### src/rtl/branch_compare_seq_if.sv
// Handshake and operand bundle between the branch stall logic and the
// iterative comparator.
interface branch_compare_seq_if #(
  parameter int W = 32
);
  logic         start;
  logic [W-1:0] rs1_data;
  logic [W-1:0] rs2_data;
  logic         br_un;
  logic         busy;
  logic         done;
  logic         br_eq;
  logic         br_lt;

  modport master (
    output start, rs1_data, rs2_data, br_un,
    input  busy, done, br_eq, br_lt
  );

  modport slave (
    input  start, rs1_data, rs2_data, br_un,
    output busy, done, br_eq, br_lt
  );
endinterface

### src/rtl/branch_compare_seq.sv
// Iterative branch comparator: walks the operands STEP bits per cycle from the
// MSB chunk and stops at the first differing chunk.
module branch_compare_seq #(
  parameter int W    = 32,
  parameter int STEP = 4
) (
  input  logic                  clk,
  input  logic                  rst_n,
  branch_compare_seq_if.slave   bus
);

  localparam int N  = W / STEP;
  localparam int KW = (N > 1) ? $clog2(N) : 1;
  localparam logic [KW-1:0] K_LAST = KW'(N - 1);

  typedef enum logic [1:0] {
    S_IDLE,
    S_CMP,
    S_DONE
  } state_t;

  state_t          r_state;
  state_t          w_state_nxt;
  logic [W-1:0]    r_a;
  logic [W-1:0]    r_b;
  logic [KW-1:0]   r_k;
  logic            r_eq;
  logic            r_lt;

  logic            w_load;
  logic            w_decide;
  logic            w_eq_nxt;
  logic            w_lt_nxt;
  logic [STEP-1:0] w_a_chunk;
  logic [STEP-1:0] w_b_chunk;

  assign w_a_chunk = r_a[(W - 1) - int'(r_k) * STEP -: STEP];
  assign w_b_chunk = r_b[(W - 1) - int'(r_k) * STEP -: STEP];

  always_ff @(posedge clk or negedge rst_n) begin
    if (!rst_n) begin
      r_state <= S_IDLE;
    end else begin
      r_state <= w_state_nxt;
    end
  end

  always_comb begin
    // NOTE: every output of this block is defaulted first so no path can
    // leave one unassigned and infer a latch.
    w_state_nxt = r_state;
    w_load      = 1'b0;
    w_decide    = 1'b0;
    w_eq_nxt    = r_eq;
    w_lt_nxt    = r_lt;
    case (r_state)
      S_IDLE: begin
        if (bus.start) begin
          w_load      = 1'b1;
          w_state_nxt = S_CMP;
        end
      end
      S_CMP: begin
        if (w_a_chunk != w_b_chunk) begin
          w_decide    = 1'b1;
          w_eq_nxt    = 1'b0;
          w_lt_nxt    = (w_a_chunk < w_b_chunk);
          w_state_nxt = S_DONE;
        end else if (r_k == K_LAST) begin
          w_decide    = 1'b1;
          w_eq_nxt    = 1'b1;
          w_lt_nxt    = 1'b0;
          w_state_nxt = S_DONE;
        end
      end
      S_DONE: begin
        if (bus.start) begin
          w_load      = 1'b1;
          w_state_nxt = S_CMP;
        end else begin
          w_state_nxt = S_IDLE;
        end
      end
      default: w_state_nxt = S_IDLE;
    endcase
  end

  // NOTE: the operand registers carry no reset; they are always loaded on the
  // start edge before the compare reads them.
  // Flipping the sign bits maps two's-complement order onto unsigned order.
  always_ff @(posedge clk) begin
    if (w_load) begin
      r_a <= {bus.rs1_data[W-1] ^ ~bus.br_un, bus.rs1_data[W-2:0]};
      r_b <= {bus.rs2_data[W-1] ^ ~bus.br_un, bus.rs2_data[W-2:0]};
    end
  end

  always_ff @(posedge clk or negedge rst_n) begin
    if (!rst_n) begin
      r_k  <= '0;
      r_eq <= 1'b0;
      r_lt <= 1'b0;
    end else begin
      if (w_load) begin
        r_k <= '0;
      end else if (r_state == S_CMP && !w_decide) begin
        r_k <= r_k + KW'(1);
      end
      if (w_decide) begin
        r_eq <= w_eq_nxt;
        r_lt <= w_lt_nxt;
      end
    end
  end

  assign bus.busy  = (r_state == S_CMP);
  assign bus.done  = (r_state == S_DONE);
  assign bus.br_eq = r_eq;
  assign bus.br_lt = r_lt;

endmodule
### src/flat_wrapper.sv
// flat-port wrapper written by rule: the top's interface ports become plain ports
module branch_compare_seq_flat 
#(
  parameter int W    = 32,
  parameter int STEP = 4
)
  (clk, rst_n, bus_start, bus_rs1_data, bus_rs2_data, bus_br_un, bus_busy, bus_done, bus_br_eq, bus_br_lt);
  branch_compare_seq_if #(.W(W)) bus_i ();
  input  logic clk;
  input  logic rst_n;
  input wire logic [$bits(bus_i.start)-1:0] bus_start;
  input wire logic [$bits(bus_i.rs1_data)-1:0] bus_rs1_data;
  input wire logic [$bits(bus_i.rs2_data)-1:0] bus_rs2_data;
  input wire logic [$bits(bus_i.br_un)-1:0] bus_br_un;
  output wire logic [$bits(bus_i.busy)-1:0] bus_busy;
  output wire logic [$bits(bus_i.done)-1:0] bus_done;
  output wire logic [$bits(bus_i.br_eq)-1:0] bus_br_eq;
  output wire logic [$bits(bus_i.br_lt)-1:0] bus_br_lt;
  assign bus_i.start = bus_start;
  assign bus_i.rs1_data = bus_rs1_data;
  assign bus_i.rs2_data = bus_rs2_data;
  assign bus_i.br_un = bus_br_un;
  assign bus_busy = bus_i.busy;
  assign bus_done = bus_i.done;
  assign bus_br_eq = bus_i.br_eq;
  assign bus_br_lt = bus_i.br_lt;
  branch_compare_seq #(.W(W), .STEP(STEP)) u_core (.clk(clk), .rst_n(rst_n), .bus(bus_i));
endmodule
### config.mk
export PLATFORM = asap7
export DESIGN_NAME = branch_compare_seq_flat
export DESIGN_NICKNAME = d
export VERILOG_FILES = /design/src/rtl/branch_compare_seq_if.sv /design/src/rtl/branch_compare_seq.sv /design/src/flat_wrapper.sv
export SDC_FILE = /design/constraint.sdc
export NUM_CORES = 1
export LEC_CHECK = 0
export CAP_MARGIN = 20
export CORE_ASPECT_RATIO = 2
export CORE_MARGIN = 2
export CORE_UTILIZATION = 62
export CORNER = BC
export DETAILED_ROUTE_END_ITERATION = 7
export DONT_BUFFER_PORTS = 1
export PLACE_DENSITY = 0.81
export SETUP_SLACK_MARGIN = 30.0
export SLEW_MARGIN = 20
export SYNTH_ARGS = -nofsm -noshare
export SYNTH_HDL_FRONTEND = slang
export SYNTH_SLANG_ARGS = --single-unit
### constraint.sdc
# times in ps, capacitances in fF
create_clock -name clk -period 320 [get_ports clk]
set_input_delay 48 -clock clk [delete_from_list [all_inputs] [get_ports clk]]
set_output_delay 48 -clock clk [all_outputs]
set_load 2 [all_outputs]
* Word-level counts from Yosys, hierarchy flattened *
Index checks and enable logic that the tools add are counted.
Widths: inputs -> output; s select.

operators by class
  $add $sub $neg = 2
  order comparisons = 1
  equality and inequality tests = 6
  shifts and indexed selects = 2
  muxes and demuxes = 16
  bitwise logic cells = 3
  reductions and logical operators = 8

operators with widths
  kind                 count
  $shiftx 35x6->4      2
  $mux 1               10
  $mux 2               3
  $mux 3               2
  $pmux 2 s3           1
  $sub 5x5->6 const A  1
  $lt 4x4->1           1
  $ne 4x4->1           1
  $reduce_bool 2->1    2
  $add 3x1->3 const B  1
  $eq 3x3->1 const B   1
  $ne 3x1->1 const B   1
  $reduce_and 3->1     1
  $eq 2x1->1 const B   1
  $eq 2x2->1 const B   1
  $logic_not 2->1      1
  $ne 2x2->1 const B   1
  $reduce_and 2->1     1
  $reduce_or 2->1      1
  $xor 1x1->1          2
  $logic_and 1x1->1    1
  $logic_not 1->1      1
  $not 1->1            1

storage, ports and cells
  register bits after elaboration = 71
  bits of input ports = 68
  logic and storage cells = 44

* Logic depth before layout (Yosys ltp) *
Gate-level depths: netlist (run 1).

  depth after elaboration = 9
  depth in mapped cells = 10

* Least setup slack after synthesis (run 1) *
OpenSTA, ideal clock, no wires.

  path type = register to register
  start = reg u_core.r_k[2]
  end = reg u_core.r_k[0]
  setup time = 5.9 ps
  arrival time = 262.7 ps
  setup slack = 51.3 ps
  cell stages (with the launch flop) = 10
  period minus slack after synthesis = 268.7 ps
  cell sequence = DFFASRHQNx1 AND2x2 OA211x2 AO21x1 AO221x2 XNOR2x1 OR4x1 BUFx6f OR4x1 OA211x2

on the way
  cells in the longest elaborated chain, start to end = 8
  elaborated cells on any way between the ends = 11
  those cells by class = add/sub (1); eq/ne (2); shift (2); mux (3); reduce/logical (3)

RTL lines
  element                             line                                                source
  start: declaration                  branch_compare_seq.sv:26                            logic [KW-1:0] r_k;
  start signal: assignment            branch_compare_seq.sv:107                           r_k <= r_k + KW'(1);
  $sub 5x5->6                         branch_compare_seq.sv:37, branch_compare_seq.sv:38
  $shiftx 35x6->4 (on tied branches)  branch_compare_seq.sv:37, branch_compare_seq.sv:38
  $ne 4x4->1                          branch_compare_seq.sv:64                            if (w_a_chunk != w_b_chunk) begin
  $mux 1 *                            branch_compare_seq.sv:64
  $mux 1 *                            branch_compare_seq.sv:56                            case (r_state)
  $logic_not 1->1 *                   branch_compare_seq.sv:106                           end else if (r_state == S_CMP && !w_decide) begin
  $logic_and 1x1->1 *                 branch_compare_seq.sv:106
  $reduce_bool 2->1 (no line) *       -

Every way passes the cells marked *; elsewhere a longest branch is shown, timed or not.
A chain may end at the register's enable or synchronous reset.

* Worst setup path in the final report (run 1) *
  start = reg u_core.r_k[1]
  end = reg u_core.r_k[0]

Same word-level chain as after synthesis.

==> results.py, run 1 <==
metrics = {
    "outcome": {
        "outcome": "complete, no violations",
    },
    "power_and_ir_drop": {
        "p_switching_w": 0.000489,
        "p_leak_nw": 34.0,
        "clkPwrFrac": 0.154,
        "pwr-share-comb": 0.415,
        "p_total_w": 0.00146,
        "peakVddDrop_mv": 5.54,
        "p_seq_frac": 0.432,
        "p_per_area_nw_per_um2": 26500,
        "p_int_w": 0.000975,
        "switching_share": 0.334,
    },
    "critical_path": {
        "r2r_cells": 9,
        "rrSetupSlack_ps": 30,
        "crit_fanout": 17,
        "crit_buf_inv": 2,
        "crit_family": "compound AO/OA/AOI/OAI gates",
        "crit_chain": "BUFx3, BUFx16f, OA211x2, AO21x1, AO221x2, XNOR2x1, OR4x2, OR4x1, OA211x2",
        "r2r-start": "u_core.r_k[1]",
        "cpPeakStageDelay_ps": 57,
        "crit_path_top_delay_cell": "DFFASRHQNx1",
        "arrival_ps": 330,
        "critPathMostFrequentCell": "OA211x2",
        "r2r-end": "u_core.r_k[0]",
        "critPathCaptureType": "flip-flop",
        "path_class": "reg -> reg",
        "start_kind": "flip-flop",
        "worstPathRequired_ps": 360,
    },
    "global_routing": {
        "grt_usage": 0.0726,
        "grtUsagem2": 0.122,
        "grt_pass1_wl_um": 1500,
        "grt_max_degree": 67,
        "grt_pass1_vias": 3009,
        "grt_overflow": 0,
        "use_m4": 0.0345,
        "use_m3": 0.144,
        "busiest_layer": "M3",
    },
    "clock_network": {
        "clock_path_buffers": 2,
        "cts_tree": "done",
        "clkLatencyLatePin_ps": 46,
        "path_clk_slew_ps": 16,
        "htree_levels": 3,
        "cts_buffers": 9,
        "cts-root-buf": "BUFx4",
        "cts_sinks": 71,
    },
    "logic_synthesis": {
        "ys_ff_latch": 71,
        "synth_area_um2": 48.6,
        "ys_seq_area_frac": 0.439,
        "yosysTopAreaCell": "DFFHQNx1",
        "ys.flop_type": "DFFHQNx1",
        "synth.area.top_cells": "DFFHQNx1 38%, AO21x1 14%, NOR2x1 8.3%, AND3x1 5.6%, DFFASRHQNx1 5.5%",
        "async_flop_share": 0.0986,
        "synth_warnings": 1,
        "synth_cell_types": 29,
        "syn-instance-count": 379,
        "synth.avg_cell_area_um2": 0.128,
        "synth_top_area_frac": 0.384,
    },
    "routing": {
        "drt_iter0_drc": 55,
        "drcViolationCount": 0,
        "vias": 3334,
        "wl_per_cell_um": 2.12,
        "post_drt_via_cell_ratio": 6.65,
        "first_pass_iters": 3,
        "antenna_left": 0,
        "routed_wl_um": 1060,
    },
    "finish": {
        "fill_cells": 374,
        "final_cell_mix": "78 x AO21x1, 64 x DFFHQNx1, 46 x NOR2x1",
        "nNetsFinal": 474,
        "syn2layout_area_growth_pct": 13.8,
        "post-route-util": 0.739,
        "final_common_cell": "AO21x1",
        "antenna_cells": 0,
        "drive_above_1_share": 0.238,
    },
    "timing": {
        "hold_viol_final": 0,
        "rsz0062_at_grt": "no",
        "tns_ps": 0,
        "tightest_slew_ps": 96.3,
        "period_needed_ps": 290,
        "setup_slack_ps": 30.1,
        "relSlewSlack": 0.699,
        "fin_crit_sh": 0.906,
        "fin_worst_skew_ps": 3.34,
        "slew_viol_final": 0,
        "max_freq_mhz": 3450,
        "finalSetupViolations": 0,
    },
    "floorplan": {
        "die_h_um": 16.5,
        "die_area_um2": 169,
        "start_util": 0.649,
        "die_w_um": 10.3,
        "io-pin-count": 72,
        "core_um2": 74.8,
        "num_rows": 45,
    },
    "hold_path": {
        "worstHoldStart": "bus_rs2_data[29]",
        "holdPathEnd": "u_core.r_b[29]",
        "hp-class": "in -> reg",
        "hold_path_depth": 1,
    },
    "place": {
        "gp_congestion": 0.550,
        "io_buffers": 0,
        "place_ws_ps": 33.7,
        "dpl.hpwl_um": 774,
    },
    "job": {
        "drv_cap": 0,
    },
}
-- per-stage QoR --
stage	instances	instance area (um2)	hold slack, ps
floorplan	385	48.8	31.1
global placement	454	50.2	31.3
detailed placement	454	50.2	31.3
CTS	472	52.0	0.650
global route	501	55.3	0.0450
finish	501	55.3	2.30
-- synth_stat cells (4+ instances only) --
master,count
NOR2x1,46
XNOR2x1,4
AOI21x1,4
INVx1,35
DFFHQNx1,64
OR4x1,5
AO21x1,78
BUFx2,20
NAND2x1,25
AND2x2,8
DFFASRHQNx1,7
AOI211x1,4
OA211x2,18
AND3x1,31
OA21x2,8
-- kinds of logic (layout without fill, tap and decap cells) --
| kind of cell | after synthesis | in the layout | synth area share |
|---|---|---|---|
| and+or+nand+nor | 118 | 118 | 0.214 |
| DFF | 71 | 71 | 0.439 |
| xor gates and xnor gates | 6 | 6 | 0.0210 |
| buffers and inverters | 63 | 89 | 0.0784 |
| adders and majority gates | 1 | 1 | 0.00270 |
| AOI/OAI and AO/OA | 119 | 119 | 0.244 |
| other | 1 | 7 | 0.000901 |
-- sequential cells by signal, indices dropped and copies added (netlist names) --
signal,count
u_core.bus.br_eq,1
u_core.r_k,3
u_core.r_b,32
u_core.r_a,32
u_core.r_state,2
u_core.bus.br_lt,1
-- layout make-up --
class,instances,area [um2],area share
inverters,37,1.66,0.0301
tie cells,7,0.306,0.00554
well taps,90,2.62,0.0475
repair buffers,36,4.14,0.0749
multi-input cells,244,23.6,0.427
flip-flops and latches,71,21.3,0.386
clock buffers,16,1.63,0.0295
-- power by group through the flow --
stage,sequential [W],combinational [W],clock (W)
after floorplan,0.000622,0.000529,0
after global placement,0.000641,0.000542,0
after detailed placement,0.000641,0.000550,0
after CTS,0.000630,0.000555,0.000226
after global routing,0.000638,0.000630,0.000236
final,0.000632,0.000607,0.000225
-- how the worst max path moves through the flow --
stage | start | endpoint | slack, ps | cells after the start
3_5_place_dp | u_core.r_k[1] | u_core.r_k[0] | 34 | 9
6_report | u_core.r_k[1] | u_core.r_k[0] | 30 | 9
5_1_grt | u_core.r_k[1] | u_core.r_k[0] | 29 | 9
3_3_place_gp | u_core.r_k[1] | u_core.r_k[0] | 37 | 9
4_1_cts | u_core.r_k[1] | u_core.r_k[0] | 35 | 9
2_1_floorplan | u_core.r_k[2] | u_core.r_k[0] | 51 | 9
-- what timing repair did --
item | CTS | global route
cloned | 0 | 4
endpoints found under the hold margin | 7 | 16
pin swaps | 0 | 3
endpoints found under the setup margin | 1 | 4
hold buffers | 2 | 16
setup buffers | 0 | 9
gates resized for setup | 1 | 4
-- routing by layer --
metal / up-vias / routed length [um] / share of wire
M1: 1311 / - / -
M2: 1755 / 309 / 0.29
M3: 211 / 531 / 0.50
M4: 57 / 111 / 0.10
M5: 0 / 107 / 0.10
M6: 0 / 0 / 0
M7: - / 0 / 0
No activity file was read; power rests on OpenSTA's default activity.
==> run 2: changes to the inputs <==
--- a/config.mk
+++ b/config.mk
@@ -13,6 +13,7 @@
 export DETAILED_ROUTE_END_ITERATION = 7
 export DONT_BUFFER_PORTS = 1
 export PLACE_DENSITY = 0.81
+export RECOVER_POWER = 100
 export SETUP_SLACK_MARGIN = 30.0
 export SLEW_MARGIN = 20
 export SYNTH_ARGS = -nofsm -noshare
==> results.py, run 2 (synthesis gave the netlist of run 1 again) <==
metrics = {
    "routing": {
        "post_drt_via_cell_ratio": 6.67,
        "highest_layer": "M5",
        "antenna_left": 0,
        "routed_wl_um": 1060,
        "drcViolationCount": 0,
        "vias": 3340,
        "first_pass_iters": 3,
        "wl_m4_um": 112,
        "drt_iter0_drc": 59,
        "wl_m3_um": 530,
        "wl_per_cell_um": 2.12,
        "wl_m2_um": 309,
    },
    "timing": {
        "fin_worst_skew_ps": 3.17,
        "relSlewSlack": 0.715,
        "fin_crit_sh": 0.921,
        "tightest_slew_ps": 91.1,
        "slew_viol_final": 0,
        "period_needed_ps": 295,
        "max_freq_mhz": 3390,
        "hold_viol_final": 0,
        "rsz0062_at_grt": "no",
        "tns_ps": 0,
        "finalSetupViolations": 0,
    },
    "critical_path": {
        "crit_path_top_delay_cell": "DFFASRHQNx1",
        "path_class": "reg -> reg",
        "crit_chain": "BUFx2, BUFx16f, NAND2x1, OA211x2, OR4x1, XNOR2x1, OR4x1, BUFx2, OAI21x1, OA22x2",
        "crit_family": "simple AND/OR/NAND/NOR gates",
        "start_kind": "flip-flop",
        "critPathCaptureType": "flip-flop",
        "cpPeakStageDelay_ps": 57,
        "crit_buf_inv": 3,
        "crit_fanout": 8,
        "arrival_ps": 327,
        "worstPathRequired_ps": 352,
    },
    "finish": {
        "fill_cells": 382,
        "final_common_cell": "AO21x1",
        "antenna_cells": 0,
        "post-route-util": 0.736,
        "final_cell_mix": "78 x AO21x1, 64 x DFFHQNx1, 46 x NOR2x1",
        "top_regs": "u_core.r_a: 32 flops, u_core.r_b: 32 flops, u_core.r_k: 3 flops",
        "drive_above_1_share": 0.236,
        "nNetsFinal": 474,
        "syn2layout_area_growth_pct": 13.3,
    },
    "global_routing": {
        "grt_max_degree": 67,
        "grt_usage": 0.0726,
        "grt_pass1_wl_um": 1500,
        "grt_pass1_vias": 3009,
        "grt_overflow": 0,
    },
    "place": {
        "io_buffers": 0,
        "gp_congestion": 0.550,
        "dpl.hpwl_um": 774,
    },
    "clock_network": {
        "clock_path_buffers": 2,
        "clkLatencyLatePin_ps": 46,
        "cts-root-buf": "BUFx4",
        "cts_buffers": 9,
        "cts_sinks": 71,
        "path_clk_slew_ps": 16,
        "cts_tree": "done",
        "htree_levels": 3,
    },
    "floorplan": {
        "start_util": 0.649,
        "die_h_um": 16.5,
        "die_w_um": 10.3,
        "die_area_um2": 169,
        "io-pin-count": 72,
        "num_rows": 45,
        "core_um2": 74.8,
    },
    "power_and_ir_drop": {
        "p_per_area_nw_per_um2": 26400,
        "p_leak_nw": 33.6,
        "peakVddDrop_mv": 5.52,
    },
    "outcome": {
        "outcome": "complete, no violations",
    },
    "hold_path": {
        "hp-class": "in -> reg",
    },
    "job": {
        "drv_cap": 0,
    },
}
-- run 2: worst reg2reg max path, delay by kind of cell, from the launching register on --
family / cells / stage delay [ps]
AOI/OAI and AO/OA: 3 / 52
buffers and inverters: 3 / 66
and+or+nand+nor: 3 / 87
DFF: 1 / 57
xor gates and xnor gates: 1 / 19
-- run 2: path summary, 6_finish.rpt --
check	start	endpoint	slack [ps]	cells after the start
max	u_core.r_k[1]	u_core.bus.br_lt	25	10
min	bus_rs2_data[11]	u_core.r_b[11]	2	1
max reg2reg	u_core.r_k[1]	u_core.bus.br_lt	25	10
min reg2reg	u_core.r_a[14]	u_core.r_a[14]	45	2
max in group asynchronous	rst_n	u_core.r_k[2]	298	2
min in group asynchronous	rst_n	u_core.bus.br_eq	8	2
-- run 2: area by class of cell --
cell class | count | area, um2 | share of cell area
inverters | 37 | 1.66 | 0.0302
well taps | 90 | 2.62 | 0.0477
multi-input cells | 244 | 23.6 | 0.428
tie cells | 7 | 0.306 | 0.00556
flip-flops and latches | 71 | 21.3 | 0.387
clock buffers | 16 | 1.63 | 0.0297
repair buffers | 36 | 3.92 | 0.0713
-- run 2: metrics by stage --
stage | power [W] | hold WS [ps] | cells | setup slack [ps] | area (um2)
finish | 0.00145 | 2.34 | 501 | 25.2 | 55.0
global route | 0.00149 | 0.0450 | 501 | 21.2 | 55.0
CTS | 0.00141 | 0.650 | 472 | 34.6 | 52.0
detailed placement | 0.00119 | 31.3 | 454 | 33.7 | 50.2
global placement | 0.00118 | 31.3 | 454 | 37.2 | 50.2
floorplan | 0.00115 | 31.1 | 385 | 51.3 | 48.8
-- run 2: routing by layer --
layer  vias up  GRT usage
M2        1754      0.122
M6           0          0
M3         220      0.144
M7           -          0
M1        1311          -
M4          55     0.0345
M5           0     0.0553
-- run 2: repair_timing --
item                       in CTS  in global routing
gates cloned                    0                  4
setup endpoints to repair       1                  4
pin swaps                       0                  3
hold buffers                    2                 16
setup buffers                   0                  9
resized for setup               1                  4
hold endpoints to repair        7                 16
-- run 2: power by group --
| group | internal (W) | total (W) | switching (W) |
|---|---|---|---|
| logic | 0.000309 | 0.000597 | 0.000288 |
| clock network | 0.000115 | 0.000225 | 0.000110 |
| registers | 0.000541 | 0.000632 | 0.0000903 |
==> run 3: changes to the inputs <==
--- a/config.mk
+++ b/config.mk
@@ -5,6 +5,7 @@
 export SDC_FILE = /design/constraint.sdc
 export NUM_CORES = 1
 export LEC_CHECK = 0
+export ABC_AREA = 1
 export CAP_MARGIN = 20
 export CORE_ASPECT_RATIO = 2
 export CORE_MARGIN = 2
==> results.py, run 3 <==
metrics = {
    "timing": {
        "finalSetupViolations": 0,
        "tns_ps": 0,
        "fin_crit_sh": 0.877,
        "rsz0062_at_grt": "no",
        "setup_slack_ps": 39.4,
        "fin_worst_skew_ps": 3.54,
        "tightest_slew_ps": 144,
        "max_freq_mhz": 3560,
        "hold_viol_final": 0,
        "period_needed_ps": 281,
        "slew_viol_final": 0,
        "relSlewSlack": 0.551,
    },
    "power_and_ir_drop": {
        "peakVddDrop_mv": 6.33,
        "p_per_area_nw_per_um2": 28500,
        "p_leak_nw": 33.5,
    },
    "clock_network": {
        "cts_resized": 0,
        "cts_tree": "done",
        "clkLatencyLatePin_ps": 47,
        "cts_sinks": 71,
        "path_clk_slew_ps": 18,
        "cts-root-buf": "BUFx4",
        "clock_path_buffers": 2,
        "cts_buffers": 9,
        "htree_levels": 3,
    },
    "finish": {
        "antenna_cells": 0,
        "nNetsFinal": 529,
        "syn2layout_area_growth_pct": 13.2,
        "stdcell_area_um2": 61.1,
        "final_common_cell": "NOR2x1",
        "drive_above_1_share": 0.221,
        "final_cell_mix": "126 x NOR2x1, 64 x AO21x1, 64 x DFFHQNx1",
        "top_regs": "u_core.r_a: 32 flops, u_core.r_b: 32 flops, u_core.r_k: 3 flops",
    },
    "routing": {
        "wl_m2_um": 320,
        "highest_layer": "M5",
        "drcViolationCount": 0,
        "antenna_left": 0,
        "first_pass_iters": 3,
        "wl_m4_um": 89,
        "wl_m3_um": 518,
        "routed_wl_um": 1010,
        "post_drt_via_cell_ratio": 6.05,
        "drt_iter0_drc": 39,
        "vias": 3400,
        "wl_per_cell_um": 1.79,
    },
    "logic_synthesis": {
        "synth_cell_types": 27,
        "yosysTopAreaCell": "DFFHQNx1",
        "synth.avg_cell_area_um2": 0.132,
        "synth_area_um2": 54.0,
        "synth_warnings": 1,
        "syn-instance-count": 408,
        "ys_seq_area_frac": 0.395,
        "ys_ff_latch": 71,
        "synth_common_cells": "125 x NOR2x1, 64 x AO21x1, 64 x DFFHQNx1",
        "async_flop_share": 0.0986,
        "synth_top_area_frac": 0.346,
        "synth.most_common_cell": "NOR2x1",
        "synth.area.top_cells": "DFFHQNx1 35%, NOR2x1 20%, AO21x1 10%, OAI21x1 8.6%, DFFASRHQNx1 4.9%",
        "ys.flop_type": "DFFHQNx1",
    },
    "critical_path": {
        "critPathCaptureType": "flip-flop",
        "crit_fanout": 29,
        "arrival_ps": 316,
        "path_class": "reg -> reg",
        "worstPathRequired_ps": 355,
        "start_kind": "flip-flop",
    },
    "global_routing": {
        "grt_pass1_vias": 3157,
        "grt_overflow": 0,
        "grt_usage": 0.0661,
        "grt_max_degree": 44,
        "grt_pass1_wl_um": 1530,
    },
    "floorplan": {
        "io-pin-count": 72,
        "die_area_um2": 182,
        "num_rows": 48,
        "start_util": 0.638,
        "core_um2": 84.7,
        "die_w_um": 10.6,
        "die_h_um": 17.2,
    },
    "place": {
        "gp_congestion": 0.529,
        "placed_area_um2": 54.8,
        "place_ws_ps": 67.0,
        "io_buffers": 0,
        "dpl.hpwl_um": 736,
    },
    "job": {
        "drv_cap": 0,
    },
    "outcome": {
        "outcome": "complete, no violations",
    },
    "hold_path": {
        "hp-class": "in -> async",
    },
}
==> run 3: final timing paths <==
| check | end | slack [ps] | cells past startpoint | start |
|---|---|---|---|---|
| max | u_core.r_k[0] | 39 | 10 | u_core.r_k[1] |
| min | u_core.r_state[0] | 7 | 2 | rst_n |
| max reg2reg | u_core.r_k[0] | 39 | 10 | u_core.r_k[1] |
| min reg2reg | u_core.r_a[24] | 46 | 2 | u_core.r_a[24] |
| max in group asynchronous | u_core.bus.br_eq | 300 | 2 | rst_n |
| min in group clk | u_core.r_a[20] | 9 | 2 | bus_rs1_data[20] |
==> run 3: layout make-up <==
type,count,area [um2]
clock buffer,14,2.26
clock inverter,2,0.146
fill,452,23.6
inverter,17,0.787
multi-input combinational,293,28.9
sequential,71,21.3
tap,96,2.80
tie,7,0.306
timing repair buffer,62,4.62
==> run 3: logic make-up after synthesis <==
logic type	count (synthesis)	synth area share
buffers and inverters	43	0.0686
XOR/XNOR	11	0.0329
flip-flops	71	0.395
other	1	0.000810
AO/OA/AOI/OAI	125	0.235
AND/OR/NAND/NOR	157	0.268
==> run 3: timing repair <==
action / 4_1_cts / 5_1_grt
hold buffers: 9 / 48
endpoints found under the hold margin: 14 / 48
setup buffers: 0 / 0
==> run 3: report_power, final <==
part           total [W]  internal (W)  switching [W]
Sequential      0.000649      0.000543       0.000106
Combinational   0.000780      0.000345       0.000436
Clock           0.000313      0.000189       0.000124
Total            0.00174       0.00108       0.000666
==> run 3: per-layer routing <==
metal | track usage | vias to the layer above
M1 | - | 1417
M2 | 0.118 | 1784
M3 | 0.131 | 150
M4 | 0.0265 | 49
M5 | 0.0494 | 0
M6 | 0 | 0
M7 | 0 | -
==> run 3: metrics by stage <==
step                      instances  hold slack [ps]  power, W   util
after global routing            562             6.02   0.00180  0.722
after CTS                       514            0.160   0.00174  0.683
after detailed placement        489             31.3   0.00143  0.647
after floorplan                 414             31.1   0.00140      -
final                           562             6.59   0.00174  0.722
after global placement          489             31.3   0.00142  0.647
==> run 3: worst max-delay path, stage by stage, from the launching register on <==
cell,delay (ps)
DFFASRHQNx1,50
INVx2,52
NOR2x1,20
OAI21x1,13
AOI21x1,11
NOR2x1,17
XOR2x2,31
NOR2x1,20
NAND3x2,19
OAI21x1,13
NOR2x2,9
